===== src/rtl/tetris_pkg.sv =====
// -----------------------------------------------------------------------------
// tetris_pkg
// Shared definitions for the player-input path:
//   user_event_t  3-bit event code carried to the game logic
//   BTN_*         bit positions of each button inside the raw button vector
//   NUM_BTN       number of player buttons
// -----------------------------------------------------------------------------
package tetris_pkg;

  typedef enum logic [2:0] {
    EV_LEFT     = 3'd0,
    EV_RIGHT    = 3'd1,
    EV_DOWN     = 3'd2,
    EV_ROTATE   = 3'd3,
    EV_NEW_GAME = 3'd4
  } user_event_t;

  localparam int BTN_LEFT     = 0;
  localparam int BTN_RIGHT    = 1;
  localparam int BTN_DOWN     = 2;
  localparam int BTN_ROTATE   = 3;
  localparam int BTN_NEW_GAME = 4;
  localparam int NUM_BTN      = 5;

endpackage


===== src/rtl/user_event_gen_if.sv =====
// -----------------------------------------------------------------------------
// user_event_if
// Event handshake between the input block and the game logic.
//   user_event  head-of-queue event code (meaningful only while ready=1)
//   ready       an event is available
//   rd_req      consumer takes the head event this cycle
// master = event producer, slave = event consumer.
// -----------------------------------------------------------------------------
interface user_event_if;
  import tetris_pkg::*;

  user_event_t user_event;
  logic        ready;
  logic        rd_req;

  modport master (output user_event, output ready, input rd_req);
  modport slave  (input user_event, input ready, output rd_req);
endinterface


===== src/rtl/user_event_gen_debounce.sv =====
// -----------------------------------------------------------------------------
// button_debounce
// One button: 2-flop synchroniser, debounce, press-edge pulse and optional
// auto-repeat.
//   clk_i, rst_n_i  clock, async active-low reset
//   btn_i           raw asynchronous level, 1 = pressed
//   pulse_o         registered one-cycle pulse per press / auto-repeat
// -----------------------------------------------------------------------------
module button_debounce #(
  parameter int DEBOUNCE_CYCLES = 50000,
  parameter int REPEAT_DELAY    = 8000000,
  parameter int REPEAT_PERIOD   = 2000000,
  parameter bit REPEAT_EN       = 1'b1
) (
  input  logic clk_i,
  input  logic rst_n_i,
  input  logic btn_i,
  output logic pulse_o
);

  localparam int DW   = $clog2(DEBOUNCE_CYCLES + 1);
  localparam int RMAX = (REPEAT_DELAY > REPEAT_PERIOD) ? REPEAT_DELAY : REPEAT_PERIOD;
  localparam int RW   = $clog2(RMAX + 1);

  logic          sync1, sync2;
  logic          sync_valid1, sync_valid2;
  logic          armed;
  logic          stable;
  logic [DW-1:0] db_cnt;
  logic          rep_active, rep_first_done;
  logic [RW-1:0] rep_cnt;
  logic          accept, rep_hit;

  // The synchronised level has differed from the stable level long enough.
  assign accept  = (sync2 != stable) && (db_cnt == DW'(DEBOUNCE_CYCLES - 1));
  assign rep_hit = rep_first_done ? (rep_cnt == RW'(REPEAT_PERIOD - 1))
                                  : (rep_cnt == RW'(REPEAT_DELAY - 1));

  // sync_valid marks when sync2 reflects the real input after reset. The
  // button is only armed once it has been seen released, so a button held
  // through reset release produces nothing until it is let go and re-pressed.
  // A level change (accept) takes priority over a repeat firing in the same
  // cycle, so a release always suppresses any further repeat.
  always_ff @(posedge clk_i or negedge rst_n_i) begin
    if (!rst_n_i) begin
      sync1          <= 1'b0;
      sync2          <= 1'b0;
      sync_valid1    <= 1'b0;
      sync_valid2    <= 1'b0;
      armed          <= 1'b0;
      stable         <= 1'b0;
      db_cnt         <= '0;
      rep_active     <= 1'b0;
      rep_first_done <= 1'b0;
      rep_cnt        <= '0;
      pulse_o        <= 1'b0;
    end else begin
      sync1       <= btn_i;
      sync2       <= sync1;
      sync_valid1 <= 1'b1;
      sync_valid2 <= sync_valid1;
      if (sync_valid2 && !sync2)
        armed <= 1'b1;

      if (sync2 == stable || accept)
        db_cnt <= '0;
      else
        db_cnt <= db_cnt + 1'b1;

      pulse_o <= 1'b0;
      if (accept) begin
        stable         <= sync2;
        rep_cnt        <= '0;
        rep_first_done <= 1'b0;
        rep_active     <= sync2 && armed && REPEAT_EN;
        pulse_o        <= sync2 && armed;
      end else if (rep_active) begin
        if (rep_hit) begin
          rep_cnt        <= '0;
          rep_first_done <= 1'b1;
          pulse_o        <= 1'b1;
        end else begin
          rep_cnt <= rep_cnt + 1'b1;
        end
      end
    end
  end

endmodule


===== src/rtl/user_event_gen.sv =====
// -----------------------------------------------------------------------------
// user_event_gen
// Converts raw player buttons into the queued user event stream.
//   clk_i     system clock
//   rst_n_i   async reset, active-low; discards all pending and queued events
//   btn_i     raw levels [0]left [1]right [2]down [3]rotate [4]new_game
//   evt       event handshake (master): user_event / ready / rd_req
// Each button feeds a pending flag; one flag per cycle is pushed into a
// show-ahead FIFO in priority new_game > rotate > down > left > right.
// -----------------------------------------------------------------------------
module user_event_gen
  import tetris_pkg::*;
#(
  parameter int DEBOUNCE_CYCLES = 50000,
  parameter int REPEAT_DELAY    = 8000000,
  parameter int REPEAT_PERIOD   = 2000000,
  parameter int FIFO_DEPTH      = 8
) (
  input  logic               clk_i,
  input  logic               rst_n_i,
  input  logic [NUM_BTN-1:0] btn_i,
  user_event_if.master       evt
);

  localparam int AW = $clog2(FIFO_DEPTH);

  logic [NUM_BTN-1:0] pulse;
  logic [NUM_BTN-1:0] pending;
  logic [NUM_BTN-1:0] grant;
  user_event_t        push_ev;
  user_event_t        mem [FIFO_DEPTH];
  logic [AW-1:0]      wr_ptr, rd_ptr;
  logic [AW:0]        count;
  logic               full, push, pop;

  // Only the movement buttons auto-repeat.
  for (genvar i = 0; i < NUM_BTN; i++) begin : g_btn
    button_debounce #(
      .DEBOUNCE_CYCLES (DEBOUNCE_CYCLES),
      .REPEAT_DELAY    (REPEAT_DELAY),
      .REPEAT_PERIOD   (REPEAT_PERIOD),
      .REPEAT_EN       (i <= BTN_DOWN)
    ) u_debounce (
      .clk_i   (clk_i),
      .rst_n_i (rst_n_i),
      .btn_i   (btn_i[i]),
      .pulse_o (pulse[i])
    );
  end

  // Fixed-priority pick among the pending flags.
  always_comb begin
    grant   = '0;
    push_ev = EV_LEFT;
    if (pending[BTN_NEW_GAME]) begin
      grant[BTN_NEW_GAME] = 1'b1;
      push_ev             = EV_NEW_GAME;
    end else if (pending[BTN_ROTATE]) begin
      grant[BTN_ROTATE] = 1'b1;
      push_ev           = EV_ROTATE;
    end else if (pending[BTN_DOWN]) begin
      grant[BTN_DOWN] = 1'b1;
      push_ev         = EV_DOWN;
    end else if (pending[BTN_LEFT]) begin
      grant[BTN_LEFT] = 1'b1;
      push_ev         = EV_LEFT;
    end else if (pending[BTN_RIGHT]) begin
      grant[BTN_RIGHT] = 1'b1;
      push_ev          = EV_RIGHT;
    end
  end

  // A full FIFO still accepts a push when the head is popped the same cycle.
  assign full = (count == (AW + 1)'(FIFO_DEPTH));
  assign pop  = evt.rd_req && (count != '0);
  assign push = (|pending) && (!full || pop);

  // Pending flags clear on push but a fresh pulse re-sets them in the same
  // cycle; a pulse landing on an already-set flag simply merges into it.
  always_ff @(posedge clk_i or negedge rst_n_i) begin
    if (!rst_n_i) begin
      pending <= '0;
      wr_ptr  <= '0;
      rd_ptr  <= '0;
      count   <= '0;
      for (int i = 0; i < FIFO_DEPTH; i++)
        mem[i] <= EV_LEFT;
    end else begin
      pending <= (pending & ~(push ? grant : '0)) | pulse;
      if (push) begin
        mem[wr_ptr] <= push_ev;
        wr_ptr      <= wr_ptr + 1'b1;
      end
      if (pop)
        rd_ptr <= rd_ptr + 1'b1;
      case ({push, pop})
        2'b10:   count <= count + 1'b1;
        2'b01:   count <= count - 1'b1;
        default: count <= count;
      endcase
    end
  end

  assign evt.user_event = mem[rd_ptr];
  assign evt.ready      = (count != '0);

endmodule


===== src/flat_wrapper.sv =====
// flat-port wrapper written by rule: the top's interface ports become plain ports
module user_event_gen_flat import tetris_pkg::*;
#(
  parameter int DEBOUNCE_CYCLES = 50000,
  parameter int REPEAT_DELAY    = 8000000,
  parameter int REPEAT_PERIOD   = 2000000,
  parameter int FIFO_DEPTH      = 8
)
  (clk_i, rst_n_i, btn_i, evt_user_event, evt_ready, evt_rd_req);
  user_event_if evt_i ();
  input  logic clk_i;
  input  logic rst_n_i;
  input  logic [NUM_BTN-1:0] btn_i;
  output wire logic [$bits(evt_i.user_event)-1:0] evt_user_event;
  output wire logic [$bits(evt_i.ready)-1:0] evt_ready;
  input wire logic [$bits(evt_i.rd_req)-1:0] evt_rd_req;
  assign evt_user_event = evt_i.user_event;
  assign evt_ready = evt_i.ready;
  assign evt_i.rd_req = evt_rd_req;
  user_event_gen #(.DEBOUNCE_CYCLES(DEBOUNCE_CYCLES), .REPEAT_DELAY(REPEAT_DELAY), .REPEAT_PERIOD(REPEAT_PERIOD), .FIFO_DEPTH(FIFO_DEPTH)) u_core (.clk_i(clk_i), .rst_n_i(rst_n_i), .btn_i(btn_i), .evt(evt_i));
endmodule

===== config.mk =====
export PLATFORM = asap7
export DESIGN_NAME = user_event_gen_flat
export DESIGN_NICKNAME = d
export VERILOG_FILES = /design/src/rtl/tetris_pkg.sv /design/src/rtl/user_event_gen_if.sv /design/src/rtl/user_event_gen_debounce.sv /design/src/rtl/user_event_gen.sv /design/src/flat_wrapper.sv
export SDC_FILE = /design/constraint.sdc
export NUM_CORES = 1
export LEC_CHECK = 0
export BUFFER_PORTS_ARGS = -buffer_cell BUFx2_ASAP7_75t_R
export CAP_MARGIN = 20
export CORE_MARGIN = 1
export CORE_UTILIZATION = 50
export CORNER = TC
export DETAILED_ROUTE_END_ITERATION = 12
export MAX_ROUTING_LAYER = M5
export PLACE_DENSITY = 0.68
export SYNTH_ARGS = -nofsm -noshare
export SYNTH_HDL_FRONTEND = slang
export SYNTH_SLANG_ARGS = --single-unit

===== constraint.sdc =====
# times in ps, capacitances in fF
create_clock -name clk_i -period 430 [get_ports clk_i]
set_input_delay 43 -clock clk_i [delete_from_list [all_inputs] [get_ports clk_i]]
set_output_delay 43 -clock clk_i [all_outputs]
set_load 1 [all_outputs]

* After elaboration in Yosys (flattened, before gate mapping)
Cells that the tools add are included.
Operators by class: add/sub/neg operators 12, multiply operators 0, divide/modulo/power cells 0, $lt $le $gt $ge 3, equal/unequal tests 24, shift operators 0, mux-type cells 59, bitwise operators 5, reduce and logical (&&, ||, !) cells 42
Operators with widths (number):
- $mux W23 | 9
- $add A16 B1 Y16 const B | 5
- $eq A16 B16 Y1 const B | 5
- $mux W16 | 5
- $add A23 B1 Y23 const B | 3
- $eq A23 B21 Y1 const B | 3
- $eq A23 B23 Y1 const B | 3
- $mux W1 | 30
- $bwmux W24 | 1
- $mux W3 | 8
- $logic_and A1 B1 Y1 | 18
- $reduce_bool A2 Y1 | 7
- $bmux W3 S3 | 1
- $demux W3 S3 | 1
- $ge A4 B4 Y1 const B | 2
- $not A3 Y4 | 2
- $pmux W4 S2 | 1
- $add A3 B1 Y3 const B | 2
- $logic_not A1 Y1 | 6
- $logic_or A1 B1 Y1 | 6
- $reduce_and A2 Y1 | 3
- $and A5 B5 Y5 | 1
- $eq A1 B1 Y1 | 5
- $mux W5 | 1
- 13 further kinds | 17
Word-level totals: bits in registers 221, latch bits 0, bits in writable memories 0, bits in read-only memories 0, output and inout port bits 4, logic and storage cells 198, memories 0

* Longest topological paths before layout
Gate-level depths: netlist of the first run.
depth after elaboration 9, mapped depth 9, mapped depth without buffers 8

* Hierarchy
Synthesis of the first run repeated with hierarchy kept, for this count alone.
Unflattened totals: cells, all modules 1095, area, all modules 168.764 um^2
Modules (own cells, without submodules):
- button_debounce (u_core.g_btn[0].u_debounce ...) | instances 3, cells each 229, area an instance 34.788 um^2, sequential area each 18.196 um^2
- button_debounce (u_core.g_btn[3].u_debounce ...) | instances 2, cells each 94, area an instance 16.198 um^2, sequential area each 8.719 um^2
- user_event_gen | instances 1, cells each 220, area an instance 32.003 um^2, sequential area each 14.784 um^2

* Worst setup path before layout of the first run
No wires, ideal clock.
kind flip-flop to flip-flop, from reg u_core.g_btn[1].u_debounce.db_cnt[0], to reg u_core.g_btn[1].u_debounce.rep_cnt[20], arrival time 351.7 ps, data required time 421.5 ps, slack 69.8 ps, stages on the path, launching flop included 9, buffers on the path 2, clock period less this slack 360.2 ps, cells stage by stage DFFASRHQNx1 -> OR4x1 -> BUFx6f -> OR5x1 -> OA21x2 -> OR4x1 -> BUFx6f -> OR3x1 -> OA211x2
Between the ends: cells in the longest elaborated chain, start to end 3, elaborated cells between the ends (all ways) 4, those cells by class eq/ne (1); mux (1); reduce/logical (2)
Ends and longest elaborated chain:
- start, declared | RTL line user_event_gen_debounce.sv:29 | logic [DW-1:0] db_cnt;
- start signal, assigned | RTL line user_event_gen_debounce.sv:68 | db_cnt <= db_cnt + 1'b1;
- $eq A16 B16 Y1 * | RTL line user_event_gen_debounce.sv:35 | assign accept = (sync2 != stable) && (db_cnt == DW'(DEBOUNCE_CYCLES - 1));
- $logic_and A1 B1 Y1 * | RTL line user_event_gen_debounce.sv:35
- $mux W23 or $reduce_bool A2 Y1 (tied branches)
- end signal, assigned | RTL line user_event_gen_debounce.sv:83 | rep_cnt <= rep_cnt + 1'b1;
- end, declared | RTL line user_event_gen_debounce.sv:31 | logic [RW-1:0] rep_cnt;
Every way passes the cells marked *; elsewhere a longest branch is shown, timed or not. A chain may end at the register's enable or synchronous reset.

* Final worst setup path of the first run
from reg u_core.g_btn[2].u_debounce.rep_cnt[8], to reg u_core.g_btn[2].u_debounce.rep_cnt[19]
Between the ends: cells in the longest elaborated chain, start to end 5, elaborated cells between the ends (all ways) 7, those cells by class add/sub (1); eq/ne (2); mux (4)
Ends and longest elaborated chain:
- start, declared | RTL line user_event_gen_debounce.sv:31
- start signal, assigned | RTL line user_event_gen_debounce.sv:83
- parallel branches: the longest is 2 deep, another holds $add A23 B1 Y23
- $mux W23 * | RTL line user_event_gen_debounce.sv:78 | if (rep_hit) begin
- $mux W23 * | RTL line user_event_gen_debounce.sv:77 | end else if (rep_active) begin
- $mux W23 * | RTL line user_event_gen_debounce.sv:71 | if (accept) begin
Mark *: on every way between the ends. The select of a mux whose other input is x is not followed.

==> tab_implementation.tex, run 1 <==
\begin{tabular}{lr}
\hline
Metric & Value \\
\hline
\multicolumn{2}{l}{\textbf{Worst setup path}} \\
Terminus of the critical flop-to-flop path & u\_core.g\_btn[2].u\_debounce.rep\_cnt[19] \\
Critical path startpoint & u\_core.g\_btn[2].u\_debounce.rep\_cnt[8] \\
Maximum fanout count along the critical path & 8 \\
Critical path endpoint & u\_core.g\_btn[2].u\_debounce.rep\_cnt[19] \\
Worst r2r path cells & 6 \\
CP Class & reg2reg \\
Most repeated library cell on the critical path & OR5x1\_ASAP7\_75t\_R \\
Endpoint arrival time on the critical path & 455 ps \\
Register-to-Register Setup Slack & 62 ps \\
Cell-by-cell listing of the critical path & OR4x1 > OR5x1 > OR3x1 > OR5x1 > XOR2x2 > AND2x2 \\
Slowest stage cell, crit path & DFFASRHQNx1\_ASAP7\_75t\_R \\
Required time worst endpoint & 517 ps \\
Maximum cell stage delay along the critical path & 84 ps \\
Reg2reg start & u\_core.g\_btn[2].u\_debounce.rep\_cnt[8] \\
Element type at the critical path end & flip-flop \\
Critical Path Start Type & flip-flop \\
\multicolumn{2}{l}{\textbf{Logic synthesis}} \\
Area share of the largest cell type after synthesis & 0.502 \\
Total standard cell area after synthesis & 167 µm² \\
Portion of the post-synthesis area used by sequential elements & 0.502 \\
Distinct cell type count after synthesis & 34 \\
Instance count of the mapped netlist & 1103 \\
\#FFs+latches synth & 221 \\
Most instantiated flip-flop cell in the synthesis netlist & DFFASRHQNx1\_ASAP7\_75t\_R \\
Cells taking the most area after synthesis & DFFASRHQNx1\_ASAP7\_75t\_R 50\%, AND3x1\_ASAP7\_75t\_R 6.1\%, NAND2x1\_ASAP7\_75t\_R 5.6\% \\
YS warnings & 1 \\
Post-synthesis cell type with the largest combined area & DFFASRHQNx1\_ASAP7\_75t\_R \\
Avg Inst Size Synth & 0.151 µm² \\
Async S/R FF share, synth & 1.00 \\
\multicolumn{2}{l}{\textbf{Run status}} \\
Status & finished, final reports clean \\
\multicolumn{2}{l}{\textbf{Final layout}} \\
Multi-input logic area & 75.9 µm² \\
Share of cells above drive strength 1 & 0.221 \\
Area grow syn2layout & 13.8\% \\
Number of nets in the finished design & 1382 \\
Most common cell after layout, fill and taps aside & TIEHIx1\_ASAP7\_75t\_R \\
Diode insertion count for antenna repair & 0 \\
Area used by sequential logic in the layout & 83.8 µm² \\
Fill cell total of the finished layout & 1707 \\
Commonest non-fill, non-tap cells in the layout & 222 x TIEHIx1\_ASAP7\_75t\_R, 221 x DFFASRHQNx1\_ASAP7\_75t\_R, 117 x AND3x1\_ASAP7\_75t\_R \\
\multicolumn{2}{l}{\textbf{Clocking}} \\
Worst-skew pair later-pin latency & 102 ps \\
Root Driver & BUFx4\_ASAP7\_75t\_R \\
Clk pin slew, worst setup/hold paths & 17 ps \\
Number of sinks driven by the clock tree & 221 \\
Total CTS buffers & 27 \\
Htree depth & 1 \\
CTS tree & done \\
Deepest clock path buffer count & 3 \\
\multicolumn{2}{l}{\textbf{Placement}} \\
PortBufs & 11 \\
Final weighted congestion in routability-driven placement & 0.559 \\
DPL Wire Length & 1.86 mm \\
Worst setup slack after placement & 65.5 ps \\
\multicolumn{2}{l}{\textbf{Timing}} \\
Worst Tran Pin Value & 158 ps \\
Setup repair after global routing missed its margin & false \\
Final worst clock skew & 7.98 ps \\
Time the worst path needs with I/O delays and setup & 368 ps \\
Tightest slew margin relative to the limit & 0.505 \\
Fmax achieved & 2.72 GHz \\
Count of final setup violators & 0 \\
Worst-case setup margin in the final layout & 61.9 ps \\
Hold Violations, Final & 0 \\
Period utilization & 0.856 \\
Number of pins exceeding their max-slew limit in the final report & 0 \\
Fin Setup TNS & 0 ps \\
\multicolumn{2}{l}{\textbf{Drt}} \\
Overall routed net length & 2.70 mm \\
Total DRC errors in the routed layout & 0 \\
Violation count after the first detailed-route iteration & 289 \\
Routed length per placed instance & 1.77 µm \\
First-pass iteration count of the detailed router & 4 \\
Post-route antenna net violation count & 0 \\
M3 routed wirelength & 1.37 mm \\
Amount of wire on M4 after detailed routing & 165 µm \\
Wire length the detailed router placed on M2 & 1.11 mm \\
Detailed-route vias per instance & 6.96 \\
Vias post-DR & 10600 \\
\multicolumn{2}{l}{\textbf{Power}} \\
Power per standard cell area & 6010 nW/µm² \\
Part of the total power dissipated in sequential elements & 0.361 \\
Peak ir drop on the vdd network & 2.25 mV \\
Fraction of power spent switching nets & 0.288 \\
Int Power & 812 µW \\
Fraction of power consumed by combinational cells & 0.155 \\
Relative contribution of the clock network to total power & 0.484 \\
Net switching component of the power & 328 µW \\
Lkg Pwr & 0.134 µW \\
\multicolumn{2}{l}{\textbf{Die}} \\
Std-Cell Rows & 67 \\
Die Wd & 20.3 µm \\
Die area & 411 µm² \\
Vertical die dimension & 20.3 µm \\
Count of pins on the block boundary & 12 \\
Initial Utilization & 0.507 \\
Core Footprint & 329 µm² \\
\multicolumn{2}{l}{\textbf{Worst hold path}} \\
Worst min-delay path class & in2async \\
\multicolumn{2}{l}{\textbf{GRT}} \\
Number of global-route vias before repair & 9869 \\
Wire length of the first global-routing pass & 4.57 mm \\
Overflow after GRT & 0 \\
Overall global routing resource usage & 0.106 \\
Largest net degree at the start of global routing & 105 \\
\multicolumn{2}{l}{\textbf{Run}} \\
Max-capacitance violation count & 0 \\
\hline
\end{tabular}
area by class of cell:
| cell class | instances | area share |
|---|---|---|
| tap | 134 | 0.0206 |
| timing repair buffer | 52 | 0.0227 |
| multi-input combinational | 744 | 0.400 |
| clock inverter | 2 | 0.000768 |
| sequential | 221 | 0.441 |
| tie | 222 | 0.0511 |
| inverter | 105 | 0.0242 |
| clock buffer | 45 | 0.0396 |
critical path, delay by kind of cell (launching register included):
kind          cells  cell delay [ps]
simple gates      5              231
flops             1               84
xor+xnor          1               37
Yosys cell counts, drive strengths merged (23+ instances only):
cell / instances
DFFASRHQN: 221
AND3: 118
NAND2: 106
INV: 105
OR3: 78
OR4: 50
AND2: 47
OAI21: 47
OR2: 45
NOR2: 34
AO21: 33
BUF: 32
XOR2: 32
OA21: 28
XNOR2: 26
OR5: 25
OA211: 23
routing by layer:
metal	track usage	share of wire	vias up
M4	0.0150	0.061	45
M5	0.0140	0.022	0
M7	-	0	-
M3	0.167	0.51	369
M1	-	-	4129
M2	0.200	0.41	6068
M6	-	0	0
worst min path at each step:
stage,cells past startpoint,to,slack [ps],start
2_1_floorplan,0,u_core.count[0],22,rst_n_i
3_3_place_gp,1,u_core.g_btn[0].u_debounce.sync_valid2,47,u_core.g_btn[0].u_debounce.sync_valid1
3_5_place_dp,1,u_core.g_btn[3].u_debounce.sync2,47,u_core.g_btn[3].u_debounce.sync1
4_1_cts,5,u_core.g_btn[0].u_debounce.sync1,3,btn_i[0]
5_1_grt,5,u_core.g_btn[2].u_debounce.sync1,2,btn_i[2]
6_report,5,u_core.g_btn[2].u_debounce.db_cnt[2],5,rst_n_i
cell families (layout without fill, tap and decap cells):
kind of cell	Yosys count	after routing	share of synthesized area
simple gates	533	533	0.293
flops	221	221	0.502
compound gates	152	152	0.105
buf+inv	137	204	0.0424
xor+xnor	58	58	0.0558
fa+ha+maj	1	1	0.00122
other cells	1	222	0.000262
state kept, by name, indices dropped and copies added (netlist names), 4 cells and up:
signal                           flops
u_core.count                         4
u_core.g_btn.u_debounce.armed        5
u_core.g_btn.u_debounce.db_cnt      80
u_core.g_btn.u_debounce.pulse_o      5
u_core.g_btn.u_debounce.rep_cnt     69
u_core.g_btn.u_debounce.stable       5
u_core.g_btn.u_debounce.sync1        5
u_core.g_btn.u_debounce.sync2        5
u_core.mem                          24
u_core.pending                       5
power groups by stage:
stage	Combinational [µW]	Sequential, µW	Clock, µW
2_1_floorplan	137	418	0
3_3_place_gp	159	428	0
3_5_place_dp	160	429	0
4_1_cts	177	412	561
5_1_grt	187	413	582
6_report	177	412	553
metrics by stage:
step                      utilization  instance area (µm²)  instances  hold WS, ps  total power [µW]
after global placement          0.547                  180       1450         47.0               587
final                           0.577                  190       1525         4.92              1140
after detailed placement        0.547                  180       1450         46.9               589
after floorplan                     -                  176       1324         21.8               555
after global routing            0.577                  190       1525         2.14              1180
after CTS                       0.577                  190       1525         3.36              1150
what timing repair did:
action / CTS / global route
setup endpoints to repair: 3 / 0
hold endpoints to repair: 112 / 0
hold buffers: 26 / 0
setup buffers: 2 / 0
(Power assumes the default switching activity.)
==> run 2: changes to the inputs <==
--- a/config.mk
+++ b/config.mk
@@ -5,7 +5,7 @@
 export SDC_FILE = /design/constraint.sdc
 export NUM_CORES = 1
 export LEC_CHECK = 0
-export BUFFER_PORTS_ARGS = -buffer_cell BUFx2_ASAP7_75t_R
+export BUFFER_PORTS_ARGS = -buffer_cell BUFx4_ASAP7_75t_R
 export CAP_MARGIN = 20
 export CORE_MARGIN = 1
 export CORE_UTILIZATION = 50
==> run 2 against run 1 <==
Sequential share of layout area about the same; clock-buffer cell count grew 2; hold slack worse by 1.1 ps; fmax down 2.4%; total power fell by 1.8%; first-iteration DRC count down 29%; utilization decreased by 0.062 points; clock power is 4.7% lower.
==> tab_implementation.tex, run 2 (synthesis results as in run 1) <==
\begin{tabular}{lr}
\hline
Metric & Value \\
\hline
\multicolumn{2}{l}{\textbf{Die}} \\
Count of pins on the block boundary & 12 \\
Die area & 411 µm² \\
Vertical die dimension & 20.3 µm \\
Die Wd & 20.3 µm \\
Core Footprint & 329 µm² \\
Std-Cell Rows & 67 \\
Initial Utilization & 0.507 \\
\multicolumn{2}{l}{\textbf{Timing}} \\
Period utilization & 0.877 \\
Fin Setup TNS & 0 ps \\
Time the worst path needs with I/O delays and setup & 377 ps \\
Count of final setup violators & 0 \\
Tightest slew margin relative to the limit & 0.390 \\
Hold Violations, Final & 0 \\
Worst Tran Pin Value & 195 ps \\
Number of pins exceeding their max-slew limit in the final report & 0 \\
Final worst clock skew & 6.98 ps \\
Worst-case setup margin in the final layout & 52.9 ps \\
Worst Hold Slack & 3.86 ps \\
Setup repair after global routing missed its margin & false \\
Fmax achieved & 2.65 GHz \\
\multicolumn{2}{l}{\textbf{Drt}} \\
Routed length per placed instance & 1.77 µm \\
Wire length the detailed router placed on M2 & 1.11 mm \\
First-pass iteration count of the detailed router & 4 \\
Overall routed net length & 2.70 mm \\
Detailed-route vias per instance & 7.04 \\
Vias post-DR & 10700 \\
Amount of wire on M4 after detailed routing & 151 µm \\
Uppermost layer routed & M5 \\
Total DRC errors in the routed layout & 0 \\
M3 routed wirelength & 1.38 mm \\
Post-route antenna net violation count & 0 \\
Violation count after the first detailed-route iteration & 205 \\
\multicolumn{2}{l}{\textbf{Final layout}} \\
Number of flip-flops in the largest register & 80 \\
Largest registers & u\_core.g\_btn.u\_debounce.db\_cnt: 80 flops, u\_core.g\_btn.u\_debounce.rep\_cnt: 69 flops, u\_core.mem: 24 flops \\
Commonest non-fill, non-tap cells in the layout & 222 x TIEHIx1\_ASAP7\_75t\_R, 221 x DFFASRHQNx1\_ASAP7\_75t\_R, 117 x AND3x1\_ASAP7\_75t\_R \\
Area grow syn2layout & 13.7\% \\
Core utilization of the finished layout & 0.576 \\
Share of cells above drive strength 1 & 0.221 \\
Final design area excluding fillers & 190 µm² \\
Most common cell after layout, fill and taps aside & TIEHIx1\_ASAP7\_75t\_R \\
Register ranked first by flip-flop count & u\_core.g\_btn.u\_debounce.db\_cnt \\
Number of nets in the finished design & 1380 \\
Diode insertion count for antenna repair & 0 \\
\multicolumn{2}{l}{\textbf{Power}} \\
Power per standard cell area & 5910 nW/µm² \\
Lkg Pwr & 0.134 µW \\
Fraction of power consumed by combinational cells & 0.162 \\
Peak ir drop on the vdd network & 2.00 mV \\
Part of the total power dissipated in sequential elements & 0.368 \\
Fraction of power spent switching nets & 0.292 \\
Relative contribution of the clock network to total power & 0.470 \\
Int Power & 794 µW \\
Net switching component of the power & 327 µW \\
\multicolumn{2}{l}{\textbf{Run status}} \\
Status & finished, final reports clean \\
\multicolumn{2}{l}{\textbf{Worst setup path}} \\
Terminus of the critical flop-to-flop path & u\_core.g\_btn[2].u\_debounce.rep\_cnt[19] \\
Element type at the critical path end & primary output \\
Critical path startpoint & u\_core.rd\_ptr[1] \\
Maximum fanout count along the critical path & 7 \\
Critical path endpoint & evt\_user\_event[2] \\
Required time worst endpoint & 387 ps \\
Reg2reg start & u\_core.g\_btn[2].u\_debounce.rep\_cnt[8] \\
Worst r2r path cells & 6 \\
Endpoint arrival time on the critical path & 334 ps \\
Register-to-Register Setup Slack & 58 ps \\
Critical Path Start Type & flip-flop \\
CP Class & reg2out \\
\multicolumn{2}{l}{\textbf{Clocking}} \\
Worst-skew pair later-pin latency & 100 ps \\
Number of sinks driven by the clock tree & 221 \\
Root Driver & BUFx4\_ASAP7\_75t\_R \\
Total CTS buffers & 28 \\
Htree depth & 1 \\
CTS tree & done \\
Deepest clock path buffer count & 3 \\
Clk pin slew, worst setup/hold paths & 16 ps \\
\multicolumn{2}{l}{\textbf{Placement}} \\
Post-placement cell area & 180 µm² \\
Worst setup slack after placement & 66.3 ps \\
DPL Wire Length & 1.83 mm \\
Final weighted congestion in routability-driven placement & 0.565 \\
PortBufs & 11 \\
\multicolumn{2}{l}{\textbf{GRT}} \\
Largest net degree at the start of global routing & 88 \\
Overflow after GRT & 0 \\
Number of global-route vias before repair & 9912 \\
Wire length of the first global-routing pass & 4.56 mm \\
Overall global routing resource usage & 0.106 \\
\multicolumn{2}{l}{\textbf{Run}} \\
Max-capacitance violation count & 0 \\
\multicolumn{2}{l}{\textbf{Worst hold path}} \\
Worst min-delay path class & in2async \\
\hline
\end{tabular}
==> run 2: cell count changes in the layout (fill, tap and decap cells not counted), sizes merged <==
cell,before,now
BUF,97,96
INV,107,108
==> run 2: stage by stage <==
stage	total power, µW	instances
floorplan	555	1324
global placement	590	1447
detailed placement	592	1447
CTS	1130	1525
global route	1160	1525
finish	1120	1525
==> run 2: area by class of cell <==
type,instances,area (µm²)
Fill cell,1768,140
Timing Repair Buffer,49,4.40
Multi-Input combinational cell,744,75.9
Inverter,105,4.59
Tie cell,222,9.71
Sequential cell,221,83.8
Clock inverter,3,0.219
Clock buffer,47,7.14
Tap cell,134,3.91
==> run 2: how the worst min path moves through the flow <==
stage,depth (start not counted),slack (ps),end,startpoint
2_1_floorplan,0,22,u_core.count[0],rst_n_i
4_1_cts,5,5,u_core.pending[4],evt_rd_req
3_3_place_gp,1,47,u_core.g_btn[0].u_debounce.sync_valid2,u_core.g_btn[0].u_debounce.sync_valid1
3_5_place_dp,1,47,u_core.g_btn[0].u_debounce.sync2,u_core.g_btn[0].u_debounce.sync1
5_1_grt,5,1,u_core.g_btn[2].u_debounce.rep_active,rst_n_i
6_report,5,4,u_core.g_btn[2].u_debounce.db_cnt[13],rst_n_i
==> run 2: critical path: stages, from the launching register on <==
cell,delay (ps)
DFFASRHQNx1_ASAP7_75t_R,72
INVx1_ASAP7_75t_R,39
NAND2x1_ASAP7_75t_R,13
OA211x2_ASAP7_75t_R,37
AO21x1_ASAP7_75t_R,23
OA21x2_ASAP7_75t_R,23
BUFx4_ASAP7_75t_R,25
==> run 2: timing repair <==
item / CTS / global route
hold buffers: 25 / 0
setup buffers: 3 / 0
endpoints found under the setup margin: 3 / 0
hold endpoints to repair: 94 / 0
==> run 2: per-layer routing <==
layer / GRT usage / vias to the layer above
M7: - / -
M6: - / 0
M5: 0.0135 / 0
M4: 0.0166 / 43
M3: 0.168 / 352
M2: 0.196 / 6209
M1: - / 4127
==> run 2: power by group through the flow <==
stage	Clock, µW	Combinational (µW)	Sequential (µW)
floorplan	0	137	418
global placement	0	157	433
detailed placement	0	158	434
CTS	536	181	413
global route	557	190	414
finish	527	181	413
==> run 3: changes to the inputs <==
--- a/config.mk
+++ b/config.mk
@@ -8,11 +8,11 @@
 export BUFFER_PORTS_ARGS = -buffer_cell BUFx4_ASAP7_75t_R
 export CAP_MARGIN = 20
 export CORE_MARGIN = 1
-export CORE_UTILIZATION = 50
+export CORE_UTILIZATION = 45
 export CORNER = TC
 export DETAILED_ROUTE_END_ITERATION = 12
+export GPL_TIMING_DRIVEN = 1
 export MAX_ROUTING_LAYER = M5
-export PLACE_DENSITY = 0.68
 export SYNTH_ARGS = -nofsm -noshare
 export SYNTH_HDL_FRONTEND = slang
 export SYNTH_SLANG_ARGS = --single-unit
==> constraint.sdc (replaced) <==
# times in ps, capacitances in fF
create_clock -name clk_i -period 430 [get_ports clk_i]
set_input_delay 43 -clock clk_i [delete_from_list [all_inputs] [get_ports clk_i]]
set_output_delay 43 -clock clk_i [all_outputs]
set_load 2 [all_outputs]
==> run 3 against run 2 <==
Total power grew 4.7%; clock-buffer cell count increased by 2; register-to-register slack better by 3 ps; global-route usage is 0.96 points lower; fmax is 4.3% lower; wire length increased by 1.3%; final area grew 0.65%; die area increased by 10%.
==> tab_implementation.tex, run 3 (synthesis results as in run 1) <==
\begin{tabular}{lr}
\hline
Metric & Value \\
\hline
\multicolumn{2}{l}{\textbf{Run status}} \\
Status & finished, final reports clean \\
\multicolumn{2}{l}{\textbf{Worst setup path}} \\
Cell-by-cell listing of the critical path & BUFx3 > INVx1 > NAND2x1 > OA211x2 > AO21x1 > OA21x2 > BUFx4 \\
Reg2reg start & u\_core.g\_btn[2].u\_debounce.rep\_cnt[8] \\
Required time worst endpoint & 387 ps \\
Worst r2r path cells & 6 \\
Terminus of the critical flop-to-flop path & u\_core.g\_btn[2].u\_debounce.rep\_cnt[19] \\
Critical Path Start Type & flip-flop \\
CP Buf/Inv Count & 3 \\
Register-to-Register Setup Slack & 61 ps \\
Slowest stage cell, crit path & DFFASRHQNx1\_ASAP7\_75t\_R \\
Element type at the critical path end & primary output \\
Maximum fanout count along the critical path & 14 \\
CP Class & reg2out \\
Family with the most delay on the worst path & buffers and inverters \\
Crit path depth & 7 \\
Maximum cell stage delay along the critical path & 56 ps \\
Endpoint arrival time on the critical path & 351 ps \\
\multicolumn{2}{l}{\textbf{Run}} \\
Max-capacitance violation count & 0 \\
\multicolumn{2}{l}{\textbf{Clocking}} \\
Worst-skew pair later-pin latency & 101 ps \\
Total CTS buffers & 27 \\
Root Driver & BUFx4\_ASAP7\_75t\_R \\
Clk pin slew, worst setup/hold paths & 16 ps \\
Htree depth & 1 \\
Number of sinks driven by the clock tree & 221 \\
Deepest clock path buffer count & 3 \\
CTS tree & done \\
\multicolumn{2}{l}{\textbf{Timing}} \\
Hold Violations, Final & 0 \\
Number of pins exceeding their max-slew limit in the final report & 0 \\
Setup repair after global routing missed its margin & false \\
Worst Tran Pin Value & 162 ps \\
Time the worst path needs with I/O delays and setup & 394 ps \\
Final worst clock skew & 8.14 ps \\
Fin Setup TNS & 0 ps \\
Tightest slew margin relative to the limit & 0.495 \\
Period utilization & 0.916 \\
Count of final setup violators & 0 \\
Fmax achieved & 2.54 GHz \\
Worst-case setup margin in the final layout & 36.0 ps \\
\multicolumn{2}{l}{\textbf{Die}} \\
Die Wd & 21.3 µm \\
Std-Cell Rows & 71 \\
Count of pins on the block boundary & 12 \\
Die area & 452 µm² \\
Core Footprint & 369 µm² \\
Vertical die dimension & 21.3 µm \\
Initial Utilization & 0.453 \\
\multicolumn{2}{l}{\textbf{Final layout}} \\
Number of flip-flops in the largest register & 80 \\
Commonest non-fill, non-tap cells in the layout & 222 x TIEHIx1\_ASAP7\_75t\_R, 221 x DFFASRHQNx1\_ASAP7\_75t\_R, 117 x AND3x1\_ASAP7\_75t\_R \\
Diode insertion count for antenna repair & 0 \\
Number of nets in the finished design & 1383 \\
Share of cells above drive strength 1 & 0.224 \\
Area grow syn2layout & 14.5\% \\
Register ranked first by flip-flop count & u\_core.g\_btn.u\_debounce.db\_cnt \\
Largest registers & u\_core.g\_btn.u\_debounce.db\_cnt: 80 flops, u\_core.g\_btn.u\_debounce.rep\_cnt: 69 flops, u\_core.mem: 24 flops \\
Most common cell after layout, fill and taps aside & TIEHIx1\_ASAP7\_75t\_R \\
Fill cell total of the finished layout & 1934 \\
\multicolumn{2}{l}{\textbf{GRT}} \\
Wire length of the first global-routing pass & 4.61 mm \\
Overflow after GRT & 0 \\
Overall global routing resource usage & 0.0960 \\
Largest net degree at the start of global routing & 88 \\
Number of global-route vias before repair & 9898 \\
\multicolumn{2}{l}{\textbf{Drt}} \\
First-pass iteration count of the detailed router & 2 \\
Violation count after the first detailed-route iteration & 292 \\
Total DRC errors in the routed layout & 0 \\
Detailed-route vias per instance & 7.02 \\
Vias post-DR & 10800 \\
Amount of wire on M4 after detailed routing & 144 µm \\
Wire length the detailed router placed on M2 & 1.18 mm \\
Post-route antenna net violation count & 0 \\
Uppermost layer routed & M5 \\
Overall routed net length & 2.74 mm \\
Routed length per placed instance & 1.78 µm \\
M3 routed wirelength & 1.35 mm \\
\multicolumn{2}{l}{\textbf{Power}} \\
Power per standard cell area & 6150 nW/µm² \\
Lkg Pwr & 0.135 µW \\
Peak ir drop on the vdd network & 2.17 mV \\
\multicolumn{2}{l}{\textbf{Placement}} \\
PortBufs & 11 \\
Final weighted congestion in routability-driven placement & 0.569 \\
DPL Wire Length & 1.84 mm \\
Worst setup slack after placement & 64.7 ps \\
\multicolumn{2}{l}{\textbf{Worst hold path}} \\
Worst min-delay path class & in2reg \\
Startpoint of the worst hold path & evt\_rd\_req \\
Worst Hold Endpoint & u\_core.pending[4] \\
Cells on Worst Hold Path & 5 \\
\hline
\end{tabular}
-- run 3: power by group --
part	internal (µW)	total, µW	switching [µW]
Sequential	392	411	18.6
Combinational	98.0	196	97.5
Clock	348	566	219
Total	838	1170	335
-- run 3: timing repair --
item / 4_1_cts / 5_1_grt
hold endpoints to repair: 67 / 0
hold buffers: 25 / 0
setup buffers: 0 / 5
endpoints found under the setup margin: 0 / 3
-- run 3: tightest hold or removal path, delay by kind of cell --
kind            cells  cell delay (ps)
buf+inv             2               36
compound gates      1               11
simple gates        2               31
-- run 3: layer usage --
layer	track usage	vias to the layer above
M1	-	4134
M7	-	-
M2	0.184	6256
M6	-	0
M3	0.149	355
M4	0.0146	46
M5	0.0127	0
-- run 3: how the worst max path moves through the flow --
stage | start | endpoint | slack, ps
global placement | u_core.g_btn[2].u_debounce.rep_cnt[8] | u_core.g_btn[2].u_debounce.rep_cnt[19] | 69
global route | u_core.rd_ptr[1] | evt_user_event[2] | 17
CTS | u_core.rd_ptr[0] | evt_user_event[0] | 6
detailed placement | u_core.g_btn[2].u_debounce.rep_cnt[8] | u_core.g_btn[2].u_debounce.rep_cnt[19] | 65
floorplan | u_core.g_btn[1].u_debounce.db_cnt[0] | u_core.g_btn[1].u_debounce.rep_cnt[20] | 70
finish | u_core.rd_ptr[1] | evt_user_event[2] | 36
-- run 3: cell type report --
type                            instances  area, µm²  area share
Sequential cell                       221       83.8       0.439
Multi-Input combinational cell        744       75.9       0.398
Tie cell                              222       9.71      0.0509
Clock buffer                           49       7.89      0.0413
Timing Repair Buffer                   53       4.81      0.0252
Inverter                              105       4.59      0.0241
Tap cell                              142       4.14      0.0217
Clock inverter                          1     0.0729    0.000382
-- run 3: metrics by stage --
stage	instances	instance area, µm²	total power [µW]	util	hold WS, ps
after CTS	1532	190	1170	0.517	1.98
after global routing	1537	191	1220	0.518	0.270
after floorplan	1324	176	559	-	21.8
after global placement	1457	181	598	0.490	46.9
after detailed placement	1457	181	600	0.490	47.3
final	1537	191	1170	0.518	7.06
